### src/rtl/dds_phase_generator_pkg.sv
// Shared definitions for the DDS phase generator and the downstream shaping stage.
package dds_phase_generator_pkg;

  localparam int ACC_W_DEF  = 32;
  localparam int ADDR_W_DEF = 9;

  // Run/stop controller states
  typedef enum logic [1:0] {
    IDLE      = 2'd0,
    RUN       = 2'd1,
    STOP_PEND = 2'd2
  } dds_state_e;

  // Wave-select codes understood by the shaping stage
  typedef enum logic [1:0] {
    SINE   = 2'd0,
    TRI    = 2'd1,
    SQUARE = 2'd2,
    PWM    = 2'd3
  } wave_sel_e;

endpackage

### src/rtl/dds_freq_buffer.sv
// Single-entry pending frequency-word register. Accepts a word when empty and
// hands it over on apply (apply_ok gates when the owner may consume it).
module dds_freq_buffer #(
  parameter int W = 32
) (
  input  logic         clk,
  input  logic         rst,
  input  logic [W-1:0] in_data,
  input  logic         in_valid,
  output logic         in_ready,
  input  logic         apply_ok,
  output logic         apply,
  output logic [W-1:0] pend_data
);

  logic [W-1:0] pend_q, pend_d;
  logic         full_q, full_d;
  logic         cap;

  assign in_ready  = ~full_q;
  assign cap       = in_valid & ~full_q;
  assign apply     = full_q & apply_ok;
  assign pend_data = pend_q;

  // Capture when empty, release on apply; the two never coincide since apply needs full
  always_comb begin
    pend_d = cap ? in_data : pend_q;
    full_d = full_q;
    if (apply)    full_d = 1'b0;
    else if (cap) full_d = 1'b1;
  end

  // Pending-word state
  always_ff @(posedge clk or posedge rst) begin
    if (rst) begin
      pend_q <= '0;
      full_q <= 1'b0;
    end else begin
      pend_q <= pend_d;
      full_q <= full_d;
    end
  end

endmodule

### src/rtl/dds_phase_generator.sv
// DDS phase accumulator with wrap-synchronous frequency update and a run/stop
// controller that always parks the waveform at phase 0.
// Optional: define PHASE_OFFSET_EN to add a phase_offset input added to address.
module dds_phase_generator
  import dds_phase_generator_pkg::*;
#(
  parameter int ACC_W  = ACC_W_DEF,
  parameter int ADDR_W = ADDR_W_DEF
) (
  input  logic              clk,
  input  logic              rst,
  input  logic              start,
  input  logic              stop,
  input  logic [ACC_W-1:0]  freq_word,
  input  logic              freq_valid,
  output logic              freq_ready,
`ifdef PHASE_OFFSET_EN
  input  logic [ADDR_W-1:0] phase_offset,
`endif
  output logic [ADDR_W-1:0] address,
  output logic              enable,
  output logic              wrap,
  output logic              busy
);

  dds_state_e        state_q, state_d;
  logic [ACC_W-1:0]  acc_q, acc_d;
  logic [ACC_W-1:0]  inc_q, inc_d;
  logic [ADDR_W-1:0] address_q, address_d;
  logic              enable_q, enable_d;
  logic              wrap_q, wrap_d;
  logic              busy_q, busy_d;

  logic [ACC_W:0]    sum;
  logic              carry;
  logic              apply;
  logic [ACC_W-1:0]  pend_word;

  assign sum   = {1'b0, acc_q} + {1'b0, inc_q};
  // acc is pinned at 0 in IDLE, so carry only matters while generating
  assign carry = sum[ACC_W] & (state_q != IDLE);

  // Pending word goes live immediately when idle, otherwise only at a wrap
  dds_freq_buffer #(.W(ACC_W)) u_freq_buf (
    .clk       (clk),
    .rst       (rst),
    .in_data   (freq_word),
    .in_valid  (freq_valid),
    .in_ready  (freq_ready),
    .apply_ok  ((state_q == IDLE) | carry),
    .apply     (apply),
    .pend_data (pend_word)
  );

  // Next-state, accumulator and registered-output computation
  always_comb begin
    state_d = state_q;
    acc_d   = sum[ACC_W-1:0];
    inc_d   = apply ? pend_word : inc_q;
    case (state_q)
      IDLE: begin
        acc_d = '0;
        if (start && !stop) state_d = RUN;
      end
      RUN: begin
        if (stop) begin
          // With a zero increment a wrap never comes, so stop right away
          if (inc_q == '0) begin
            state_d = IDLE;
            acc_d   = '0;
          end else begin
            state_d = STOP_PEND;
          end
        end
      end
      STOP_PEND: begin
        if (carry) begin
          state_d = IDLE;
          acc_d   = '0;
        end
      end
      default: begin
        state_d = IDLE;
        acc_d   = '0;
      end
    endcase
    wrap_d   = carry;
    enable_d = (state_d != IDLE);
    busy_d   = (state_d != IDLE);
`ifdef PHASE_OFFSET_EN
    address_d = (state_d == IDLE) ? '0 : acc_d[ACC_W-1 -: ADDR_W] + phase_offset;
`else
    address_d = acc_d[ACC_W-1 -: ADDR_W];
`endif
  end

  // All state and outputs registered together so address/wrap/enable line up
  always_ff @(posedge clk or posedge rst) begin
    if (rst) begin
      state_q   <= IDLE;
      acc_q     <= '0;
      inc_q     <= '0;
      address_q <= '0;
      enable_q  <= 1'b0;
      wrap_q    <= 1'b0;
      busy_q    <= 1'b0;
    end else begin
      state_q   <= state_d;
      acc_q     <= acc_d;
      inc_q     <= inc_d;
      address_q <= address_d;
      enable_q  <= enable_d;
      wrap_q    <= wrap_d;
      busy_q    <= busy_d;
    end
  end

  assign address = address_q;
  assign enable  = enable_q;
  assign wrap    = wrap_q;
  assign busy    = busy_q;

endmodule

### config.mk
export PLATFORM = ihp-sg13g2
export DESIGN_NAME = dds_phase_generator
export DESIGN_NICKNAME = d
export VERILOG_FILES = /design/src/rtl/dds_phase_generator_pkg.sv /design/src/rtl/dds_freq_buffer.sv /design/src/rtl/dds_phase_generator.sv
export SDC_FILE = /design/constraint.sdc
export NUM_CORES = 1
export LEC_CHECK = 0
export BUFFER_PORTS_ARGS = -buffer_cell sg13g2_buf_4
export CORE_UTILIZATION = 43
export CTS_CLUSTER_DIAMETER = 100
export DETAILED_ROUTE_END_ITERATION = 8
export PLACE_DENSITY_LB_ADDON = 0.1
export SLEW_MARGIN = 20
export SYNTH_ARGS = -nofsm -noshare
export SYNTH_HDL_FRONTEND = slang
export SYNTH_SLANG_ARGS = --single-unit
### constraint.sdc
create_clock -name clk -period 2.6 [get_ports clk]
set_clock_uncertainty 0.1 [all_clocks]
set_input_delay 0.13 -clock clk [delete_from_list [all_inputs] [get_ports clk]]
set_output_delay 0.13 -clock clk [all_outputs]
set_load 0.1 [all_outputs]
# Yosys cells after proc, flatten, opt, wreduce, memory -nomap -nowiden
# Index checks and enable logic that the tools add are counted.
# word_totals
inputBits	37
regBits	110
output_inout_bits	13
# classes
add_sub_neg	1
muxes	11
bitwise_logic	5
n_eq_ne	2
n_reduce_logical	7
# ops
cell	count
$mux 32	3
$pmux 32 s2	1
$add 32x32->33	1
$logic_not 32->1	1
$mux 2	4
$pmux 2 s3	1
$reduce_bool 2->1	3
$and 1x1->1	3
$eq 2x1->1 const B	1
$eq 2x2->1 const B	1
$logic_not 2->1	1
$mux 1	2
$logic_and 1x1->1	1
$logic_not 1->1	1
$not 1->1	1
$or 1x1->1	1

# Longest topological paths before layout
# Gate-level depths: netlist of run 1.
# depth
word_depth	5
depth_mapped	17
depth_no_buf	12

# Modules after synthesis
# Synthesis of run 1 repeated with hierarchy kept, for this count alone.
# unflattened
cells_unflattened	558
area_unflattened_um2	10066.0
# by_module_without_submodules
module	seq_area_each_um2	area_per_inst_um2	cells_each	instances
dds_phase_generator	3331.2	7652.8	483	1
dds_freq_buffer	1616.6	2413.2	75	1

# Worst setup path after synthesis of run 1
# OpenSTA, ideal clock, no wires.
# synth_timing
path_kind	register to register
start	register inc_q[0]
end	register inc_q[29]
period_less_slack_ps	2192
path_stages_with_launch	16
path_slack_ps	408
arrival_time_ps	1973
required_ps	2381
n_path_buf	3
cell_sequence	dfrbpq_1 nand2_1 or3_1 nand3b_1 nand4_1 nand4_1 buf_4 a221oi_1 a221oi_1 a221oi_1 or3_1 buf_4 o21ai_1 nand2_2 buf_8 mux2_1
# synth_via
elab_chain_cells	4
# synth_rtl
element	line	rtl
start, declared	dds_phase_generator.sv:28	logic [ACC_W-1:0] inc_q, inc_d;
start signal, assigned	dds_phase_generator.sv:110	inc_q <= inc_d;
$add 32x32->33	dds_phase_generator.sv:39	assign sum = {1'b0, acc_q} + {1'b0, inc_q};
$and 1x1->1	dds_phase_generator.sv:41	assign carry = sum[ACC_W] & (state_q != IDLE);
$or 1x1->1	dds_phase_generator.sv:50	.apply_ok ((state_q == IDLE) | carry),
$and 1x1->1	dds_freq_buffer.sv:22	assign apply = full_q & apply_ok;
# Every way passes these cells.
# A chain may end at the register's enable or synchronous reset.

# Worst setup path after layout of run 1
# layout_timing
start	register inc_q[16]
end	register inc_q[14]
# Same word-level chain as after synthesis.

==> results of run 1 <==
[sequential cells by signal, indices dropped and copies added (netlist names)]
register,count
busy,1
state_q,2
address,8
u_freq_buf.pend_data,32
inc_q,32
acc_q,24
u_freq_buf.full_q,1
wrap,1
[what timing repair did]
item	4_1_cts	5_1_grt
hold endpoints to repair	34	0
setup buffers	0	2
hold buffers	34	0
endpoints found under the setup margin	0	49
[area by class of cell]
class	instances	area, sq um
clock buffer	17	749
clock inverter	11	59.9
fill	1303	11200
inverter	13	70.8
multi-input combinational	407	4570
sequential	101	4950
timing repair buffer	134	1730
[worst max path at each step]
stage	start	endpoint	slack (ns)
2_1_floorplan	inc_q[0]$_DFFE_PP0P_	inc_q[29]$_DFFE_PP0P_	0.41
3_3_place_gp	inc_q[6]$_DFFE_PP0P_	inc_q[15]$_DFFE_PP0P_	0.22
3_5_place_dp	inc_q[6]$_DFFE_PP0P_	inc_q[13]$_DFFE_PP0P_	0.13
4_1_cts	inc_q[6]$_DFFE_PP0P_	inc_q[14]$_DFFE_PP0P_	0.13
5_1_grt	inc_q[16]$_DFFE_PP0P_	inc_q[25]$_DFFE_PP0P_	0.01
6_report	inc_q[16]$_DFFE_PP0P_	inc_q[14]$_DFFE_PP0P_	0.23
[placed cells by master (no fill, tap or decap), types with 7 or more instances in the layout]
cell	Yosys	routed
a21o_1	7	7
inv_1	13	24
mux2_1	63	63
a221oi_1	10	10
nor3_1	12	12
xor2_1	23	23
buf_4	12	53
dlygate4sd3_1	0	34
a22oi_1	9	9
o21ai_1	39	39
nand2b_1	11	11
nor2b_1	13	13
xnor2_1	38	38
dfrbpq_1	101	101
buf_16	0	16
nor4_1	12	12
buf_1	25	38
nand2_1	35	35
or2_1	12	12
a21oi_1	25	25
nor2_1	69	69
and2_1	9	9
[worst max-delay path: cells and delay by family, from the launching register on]
kind	cells	cell delay, ns
buffers and inverters	2	0.21
AND/OR/NAND/NOR	6	0.72
XOR/XNOR	1	0.20
flip-flops	1	0.27
AO/OA/AOI/OAI	4	0.61
multiplexers	1	0.14
[metrics by stage]
step / hold WS [ns] / instance area (sq um) / setup slack (ns) / util (%) / std cells
final: 0.0427 / 12100 / 0.232 / 52.0 / 683
after CTS: 0.0294 / 12100 / 0.125 / 52.0 / 681
after floorplan: 0.0954 / 10300 / 0.408 / - / 577
after global placement: 0.189 / 10700 / 0.216 / 46.1 / 619
after detailed placement: 0.195 / 10700 / 0.131 / 46.1 / 619
after global routing: 0.0364 / 12100 / 0.0122 / 52.0 / 683
[where the power goes]
| group | total [mW] | switching (mW) | internal, mW |
|---|---|---|---|
| logic | 3.27 | 1.65 | 1.62 |
| registers | 3.74 | 0.509 | 3.23 |
| clock network | 1.40 | 0.467 | 0.934 |
| total | 8.41 | 2.63 | 5.78 |
[cell usage after synthesis (4+ instances only)]
library cell / number
dfrbpq_1: 101
nor2_1: 69
mux2_1: 63
o21ai_1: 39
xnor2_1: 38
nand2_1: 35
a21oi_1: 25
buf_1: 25
xor2_1: 23
inv_1: 13
nor2b_1: 13
buf_4: 12
nor3_1: 12
nor4_1: 12
or2_1: 12
buf_8: 11
nand2b_1: 11
a221oi_1: 10
a22oi_1: 9
and2_1: 9
buf_2: 8
a21o_1: 7
nand3_1: 5
nand4_1: 4
or3_1: 4
[layer usage]
layer   routed length (um)  up-vias
Metal1                   -     2225
Metal2                9520     1805
Metal3                7590       46
Metal4                 185        0
Metal5                   0        -
[cell families after synthesis]
family | Yosys count | synth area share (%)
compound gates | 90 | 8.88
xor+xnor | 61 | 8.62
buf+inv | 69 | 7.38
flops | 101 | 48.2
mux | 63 | 11.1
simple gates | 193 | 15.8
==> reports/metrics.cfg, run 1 <==
[sta]
fin_crit_sh_pct=91.1
setup_viol=0
fmax_ghz=0.422
fanout_violations=1
max_slew_margin_pct=82.0
final.setup.tns_ns=0
rsz0062_at_grt=no
hold_viol=0
drv_slew=0
min_period_ns=2.37
worst_slew_pin_slew_ns=0.451

[floorplan]
start_util_pct=44.1
taps=0
fp-row-count=40
die-area_sq_um=35900
boundaryPins=50
die-width_um=190
fp.dieH_um=190
core_area_sq_um=23300

[logic_synthesis]
yosys.area.top_type=dfrbpq_1
syn_nets=614
synth-main-ff-cell=dfrbpq_1
ys_warn_count=1
ys_ff_latch=101
netlist_area_sq_um=10300
yosysTopAreaCellShare_pct=48.2
ys_seq_area_share_pct=48.2
postSynthCellCount=577
synth_area_leaders=dfrbpq_1, mux2_1, xnor2_1, nor2_1, o21ai_1
syn_area_per_cell_sq_um=17.8
synth_cell_types=29

[worst_setup_path]
critPathMaxStageDelay_ns=0.27
cp_data_required_time_ns=2.68
cp_slowest_cell=dfrbpq_1
worst_r2r_path_depth=14
critPathCaptureType=flip-flop
r2r_slack_ns=0.23
reg2reg_to=inc_q[14]$_DFFE_PP0P_
start_kind=flip-flop
reg2reg_from=inc_q[16]$_DFFE_PP0P_
cp.arrival_ns=2.45
path_class=reg -> reg
path_max_fanout=7
cp_cell_sequence=xor2_1 -> nand2_2 -> nor3_1 -> nor2_1 -> nor3_1 -> a221oi_1 -> a221oi_1 -> a221oi_1 -> or3_1 -> o21ai_1 -> nand2_2 -> buf_4 -> buf_2 -> mux2_1
crit_top_cell=a221oi_1

[placed_design]
post-dp-hpwl_um=13300
port_buffers=49
gp_congestion=0.486

[detailed_routing]
num_vias=4076
vias_per_cell=5.97
first_pass_iters=4
drtAntennaViolNets=0
drc=0
drtIter0Drc=196
wl_per_cell_um=25.3
drt_wl_total_um=17300

[grt]
grt_util_metal3_pct=10.6
grt_first_pass_wirelength_um=28000
grt_start_max_net_pins=17
busiest_layer=Metal2
grt_pass1_vias=4288
grt_use_total_pct=6.78
grt.metal4_usage_pct=0
antenna_found_initial=0
use_metal2_pct=17.3
overflow=0

[outcome]
violations=fanout limit
status=finished, violations left

[cts]
cts_resized=0
cts.htree.levels=4
cts.path.max_buffers=2
cts.sinks=101
cts_buffers=17
cts_root_buf=buf_8
clkTransAtPathRegs_ns=0.03
cts_tree=built
clk-insertion-delay-late_ns=0.30

[worst_hold_path]
hold_class=in -> async

[layout]
nets=711
areaGrowthSynthToFinish_pct=18.0
diodes=0
drive_above_1_share_pct=12.2

[pwr]
ir_worst_vdd_v=0.00629
leakagePower_nw=784
total_power_mw=8.41
power.density_nw_per_um2=694

[run]
drv_cap=0

No activity file was read; power rests on OpenSTA's default activity.
==> run 2: changes to the inputs <==
--- a/config.mk
+++ b/config.mk
@@ -5,8 +5,10 @@
 export SDC_FILE = /design/constraint.sdc
 export NUM_CORES = 1
 export LEC_CHECK = 0
+export ABC_AREA = 1
 export BUFFER_PORTS_ARGS = -buffer_cell sg13g2_buf_4
 export CORE_UTILIZATION = 43
+export CTS_BUF_LIST = sg13g2_buf_4 sg13g2_buf_8
 export CTS_CLUSTER_DIAMETER = 100
 export DETAILED_ROUTE_END_ITERATION = 8
 export PLACE_DENSITY_LB_ADDON = 0.1
==> run 2 against run 1 <==
- the run ends with fanout limit, setup timing unresolved
- sequential share of layout area decreased by 1.4 points
- sequential power decreased by 13%
- hold slack improved by 0.056 ns
- die area decreased by 5.4%
- largest cell class unchanged
- area after synthesis decreased by 6.6%
- highest routed layer unchanged
- worst setup slack got worse by 0.51 ns
- non-clock buffer count increased by 95
- core utilization increased by 5.3 points
- synthesized cell count increased by 13%
- total power decreased by 16%
- count of clock-buffer cells in the layout unchanged
==> reports/metrics.cfg, run 2 <==
[outcome]
status=finished, violations left
violations=fanout limit, setup timing

[sta]
hold_viol=0  ; unchanged
rsz0062_at_grt=yes
fin_crit_sh_pct=111  ; +19 points
fanout_violations=1  ; unchanged
min_period_ns=2.87  ; +0.506 ns
fmax_ghz=0.348  ; -18%
max_slew_margin_pct=90.0  ; +8.0 points
worst_slew_pin_slew_ns=0.251  ; -0.200 ns
whs_ns=0.0982  ; +0.0555 ns
setup_viol=67  ; +67
setup_slack_ns=-0.274  ; -0.506 ns
drv_slew=0  ; unchanged

[worst_setup_path]
reg2reg_to=acc_q[31]$_DFF_PP0_
cp_slowest_cell=dfrbpq_1
start_kind=flip-flop
critPathCaptureType=flip-flop
crit_top_cell=nand2_2
r2r_slack_ns=-0.27  ; -0.51 ns
critPathMaxStageDelay_ns=0.19  ; -0.08 ns
cp.arrival_ns=2.89  ; +0.44 ns
worst_r2r_path_depth=36  ; +22
cp_data_required_time_ns=2.61  ; -0.07 ns
reg2reg_from=inc_q[0]$_DFFE_PP0P_
path_max_fanout=2  ; -5
path_class=reg -> reg

[layout]
diodes=0  ; unchanged
final_cells=882  ; +29%
final_common_cell=buf_1
drive_above_1_share_pct=19.4  ; +7.2 points
finalInstanceArea_sq_um=12600  ; +3.7%
final_util_pct=57.3  ; +5.3 points
nets=910  ; +28%
mostFrequentLayoutCells=buf_1, nand2_1, inv_1
areaGrowthSynthToFinish_pct=31.0

[logic_synthesis]
synth_area_leaders=dfrbpq_1, nand2_1, a21oi_1, inv_1, nor2_1
syn_area_per_cell_sq_um=14.7  ; -17%
postSynthCellCount=651  ; +13%
synth_most_common_cell=nand2_1
ys_seq_area_share_pct=51.6  ; +3.4 points
synth_common_cells=nand2_1, dfrbpq_1, inv_1, nor2_1, a21oi_1
netlist_area_sq_um=9600  ; -6.6%
ys_warn_count=1  ; unchanged
synth-main-ff-cell=dfrbpq_1
yosys.area.top_type=dfrbpq_1
syn_nets=688  ; +12%
synth_cell_types=24  ; -17%
yosysTopAreaCellShare_pct=51.6  ; +3.4 points
ys_ff_latch=101  ; unchanged

[pwr]
total_power_mw=7.07  ; -16%
power.density_nw_per_um2=562  ; -19%
ir_worst_vdd_v=0.00571  ; -9.2%
leakagePower_nw=676  ; -14%

[cts]
clkTransAtPathRegs_ns=0.03  ; about the same
cts.sinks=101  ; unchanged
cts.path.max_buffers=2  ; unchanged
cts_buffers=17  ; unchanged
cts_tree=built
clk-insertion-delay-late_ns=0.24  ; -0.06 ns
cts_root_buf=buf_8
cts.htree.levels=4  ; unchanged

[detailed_routing]
drt_wl_total_um=17000  ; -1.9%
drc=0  ; unchanged
first_pass_iters=4  ; unchanged
num_vias=4593  ; +13%
vias_per_cell=5.21  ; -13%
drtIter0Drc=179  ; -8.7%
wl_per_cell_um=19.2  ; -24%
drtAntennaViolNets=0  ; unchanged

[worst_hold_path]
hold_depth=4
hold_start=start
hold_class=in -> reg
min_to=busy$_DFF_PP0_

[floorplan]
boundaryPins=50  ; unchanged
start_util_pct=43.7  ; -0.36 points
fp.dieH_um=184  ; -2.7%
die-width_um=184  ; -2.7%
core_area_sq_um=21900  ; -5.8%
fp-row-count=39  ; -2.5%
die-area_sq_um=34000  ; -5.4%
taps=0  ; unchanged

[grt]
grt_first_pass_wirelength_um=27700  ; -1.2%
antenna_found_initial=0  ; unchanged
grt_start_max_net_pins=17  ; unchanged
overflow=0  ; unchanged
grt_use_total_pct=7.06  ; +0.28 points
grt_pass1_vias=4728  ; +10%

[placed_design]
port_buffers=49  ; unchanged
post-dp-hpwl_um=12400  ; -6.8%
dpl.cell_count=778  ; +26%
gp_congestion=0.468  ; -3.6%
place_area_sq_um=10900  ; +1.2%

[run]
drv_cap=0  ; unchanged

## run 2: changes by cell type after synthesis, sizes merged, moves of 17 or more
cell   delta
buf      -30
xnor2    -32
a21oi    +33
nand2   +114
mux2     -63
inv      +81
nand3    +17
## run 2: timing repair
action | in CTS | in global routing
pin swaps | 2 | 8
gates resized for setup | 4 | 50
hold buffers | 34 | 0
setup buffers | 30 | 28
endpoints found under the setup margin | 68 | 68
endpoints found under the hold margin | 34 | 0
## run 2: cell type report
cell class,count,area (sq um)
Fill cell,1198,9360
Clock inverter,11,59.9
Clock buffer,17,401
Sequential cell,101,4950
Multi-Input combinational cell,430,3880
Timing Repair Buffer,229,2750
Inverter,94,524
## run 2: how the worst max path moves through the flow
stage | start | to | cells past startpoint
global placement | acc_q[0]$_DFF_PP0_ | acc_q[31]$_DFF_PP0_ | 35
CTS | acc_q[0]$_DFF_PP0_ | inc_q[18]$_DFFE_PP0P_ | 36
global route | acc_q[0]$_DFF_PP0_ | inc_q[4]$_DFFE_PP0P_ | 36
finish | inc_q[0]$_DFFE_PP0P_ | acc_q[31]$_DFF_PP0_ | 36
floorplan | inc_q[0]$_DFFE_PP0P_ | inc_q[20]$_DFFE_PP0P_ | 36
detailed placement | inc_q[1]$_DFFE_PP0P_ | inc_q[18]$_DFFE_PP0P_ | 36
## run 2: cells by family (layout without fill, tap and decap cells)
group / after synthesis / after routing / share of synthesized area [%]
AO/OA/AOI/OAI: 97 / 97 / 9.19
AND/OR/NAND/NOR: 317 / 317 / 27.4
XOR/XNOR: 16 / 16 / 2.42
flip-flops: 101 / 101 / 51.6
buffers and inverters: 120 / 351 / 9.42
## run 2: metrics by stage
step	worst slack, ns	setup TNS, ns
2_1_floorplan	-0.0705	-2.95
3_3_place_gp	-0.207	-10.95
3_5_place_dp	-0.276	-14.67
4_1_cts	-0.277	-14.38
5_1_grt	-0.580	-34.15
6_report	-0.274	-14.90
## run 2: critical path: cells and delay by family (launching register included)
| kind | cells | cell delay [ns] |
|---|---|---|
| flops | 1 | 0.19 |
| simple gates | 33 | 2.12 |
| buf+inv | 2 | 0.18 |
| compound gates | 1 | 0.13 |
## run 2: report_power, final
| group | internal, mW | switching [mW] | total, mW |
|---|---|---|---|
| registers | 3.03 | 0.242 | 3.27 |
| logic | 1.34 | 1.57 | 2.91 |
| clock network | 0.490 | 0.393 | 0.883 |
## run 2: per-layer routing
layer / up-vias / GRT usage [%] / routed length, um
Metal2: 1959 / 18.0 / 9520
Metal1: 2559 / - / -
Metal4: 0 / 0.0530 / 459
Metal3: 75 / 10.9 / 6980
Metal5: - / 0 / 0
==> run 3: changes to the inputs <==
--- a/config.mk
+++ b/config.mk
@@ -12,6 +12,7 @@
 export CTS_CLUSTER_DIAMETER = 100
 export DETAILED_ROUTE_END_ITERATION = 8
 export PLACE_DENSITY_LB_ADDON = 0.1
+export SKIP_LAST_GASP = 1
 export SLEW_MARGIN = 20
 export SYNTH_ARGS = -nofsm -noshare
 export SYNTH_HDL_FRONTEND = slang
==> run 3 against run 2 <==
- the run still ends with fanout limit, setup timing unresolved
- combinational power about the same
- routed wire length increased by 0.12%
- critical path type unchanged
- global-route usage about the same
- register-to-register slack about the same
- cell area about the same
- hold slack got worse by 0.00078 ns
- via count increased by 0.28%
==> reports/metrics.cfg, run 3 (synthesis results as in run 2) <==
[outcome]
status=finished, violations left
violations=fanout limit, setup timing

[detailed_routing]
drc=0  ; unchanged
drtIter0Drc=179  ; unchanged
drtAntennaViolNets=0  ; unchanged
num_vias=4606  ; +0.28%
route.metal3.wl_um=6980  ; about the same
wl_metal4_um=318  ; -31%
vias_per_cell=5.22  ; +0.28%
wl_per_cell_um=19.3  ; +0.12%
first_pass_iters=4  ; unchanged
top_layer=Metal4
drt_wl_total_um=17000  ; +0.12%
metal2_length_um=9680  ; +1.7%

[sta]
whs_ns=0.0974  ; -0.000782 ns
fanout_violations=1  ; unchanged
setup_slack_ns=-0.284  ; -0.00967 ns
max_slew_margin_pct=90.0  ; about the same
final.setup.tns_ns=-15.45  ; -0.545 ns
fin_crit_sh_pct=111  ; +0.37 points
fmax_ghz=0.347  ; -0.34%
setup_viol=67  ; unchanged
drv_slew=0  ; unchanged
min_period_ns=2.88  ; +0.00967 ns
hold_viol=0  ; unchanged
rsz0062_at_grt=yes
worst_slew_pin_slew_ns=0.250  ; -0.000316 ns

[grt]
grt_use_total_pct=7.05  ; -0.012 points
antenna_found_initial=0  ; unchanged
grt_start_max_net_pins=17  ; unchanged
grt_pass1_vias=4731  ; +0.063%
grt_first_pass_wirelength_um=27700  ; about the same
overflow=0  ; unchanged

[placed_design]
post-dp-hpwl_um=12400  ; unchanged
port_buffers=49  ; unchanged
place_area_sq_um=10900  ; unchanged
gp_congestion=0.468  ; unchanged
dpl.cell_count=778  ; unchanged

[cts]
cts_root_buf=buf_8
cts_tree=built
cts.sinks=101  ; unchanged
cts_buffers=17  ; unchanged
clkTransAtPathRegs_ns=0.04  ; about the same
cts.htree.levels=4  ; unchanged
clk-insertion-delay-late_ns=0.24  ; about the same
cts.path.max_buffers=2  ; unchanged

[worst_setup_path]
critPathCaptureType=flip-flop
path_max_fanout=2  ; unchanged
cp.arrival_ns=2.90  ; about the same
crit_top_cell=nand2_2
path_class=reg -> reg
cp_data_required_time_ns=2.62  ; about the same
cp_slowest_cell=dfrbpq_2
start_kind=flip-flop
critPathMaxStageDelay_ns=0.19  ; about the same

[floorplan]
fp-row-count=39  ; unchanged
boundaryPins=50  ; unchanged
core_area_sq_um=21900  ; unchanged
die-width_um=184  ; unchanged
start_util_pct=43.7  ; unchanged
die-area_sq_um=34000  ; unchanged
taps=0  ; unchanged
fp.dieH_um=184  ; unchanged

[layout]
nFillCells=1199  ; +0.083%
mostFrequentLayoutCells=buf_1, nand2_1, inv_1
areaGrowthSynthToFinish_pct=31.0  ; about the same
diodes=0  ; unchanged
finalInstanceArea_sq_um=12600  ; about the same
final_util_pct=57.3  ; about the same
final_common_cell=buf_1
drive_above_1_share_pct=19.3  ; -0.11 points
nets=910  ; unchanged
final_cells=882  ; unchanged

[pwr]
power.density_nw_per_um2=562  ; about the same
ir_worst_vdd_v=0.00571  ; about the same
leakagePower_nw=676  ; about the same

[run]
drv_cap=0  ; unchanged

[worst_hold_path]
hold_class=in -> reg

-- run 3: path summary, 6_finish.rpt --
check	slack (ns)	startpoint	cells after the start	end
worst max-delay path	-0.28	acc_q[0]$_DFF_PP0_	36	acc_q[31]$_DFF_PP0_
worst min-delay path	0.1	start	4	busy$_DFF_PP0_
worst max register to register	-0.28	acc_q[0]$_DFF_PP0_	36	acc_q[31]$_DFF_PP0_
worst min register to register	0.19	u_freq_buf.pend_data[11]$_DFFE_PP0P_	2	u_freq_buf.pend_data[11]$_DFFE_PP0P_
max in group asynchronous	1.51	rst	5	inc_q[26]$_DFFE_PP0P_
min in group asynchronous	0.14	rst	2	u_freq_buf.pend_data[7]$_DFFE_PP0P_
-- run 3: per-layer routing --
metal	vias up	global-route usage, %
Metal1	2558	-
Metal2	1982	18.0
Metal3	66	10.9
Metal5	-	0
Metal4	0	0.0530
-- run 3: worst max-delay path, delay by kind of cell (launching register included) --
family                 cells  cell delay, ns
AOI/OAI and AO/OA          1            0.13
buffers and inverters      2            0.18
DFF                        1            0.19
and+or+nand+nor           33            2.12
-- run 3: what timing repair did --
action | CTS | global route
resized for setup | 1 | 52
hold endpoints to repair | 34 | 0
setup buffers | 30 | 28
hold buffers | 34 | 0
endpoints found under the setup margin | 68 | 68
pin swaps | 1 | 8
-- run 3: power by group --
group / internal (mW) / total (mW) / switching, mW
Clock: 0.490 / 0.885 / 0.395
Combinational: 1.34 / 2.91 / 1.58
Sequential: 3.03 / 3.27 / 0.242
Total: 4.86 / 7.07 / 2.21
-- run 3: layout make-up --
cell class | instances | area, sq um | share of cell area (%)
Clock inverter | 11 | 59.9 | 0.476
Inverter | 94 | 524 | 4.17
Multi-Input combinational cell | 430 | 3880 | 30.9
Timing Repair Buffer | 229 | 2750 | 21.9
Sequential cell | 101 | 4950 | 39.4
Clock buffer | 17 | 401 | 3.19
-- run 3: through the flow --
step / power, mW / worst slack [ns]
detailed placement: 5.79 / -0.276
floorplan: 5.14 / -0.0705
global route: 7.52 / -0.591
global placement: 5.76 / -0.207
CTS: 6.79 / -0.284
finish: 7.07 / -0.284
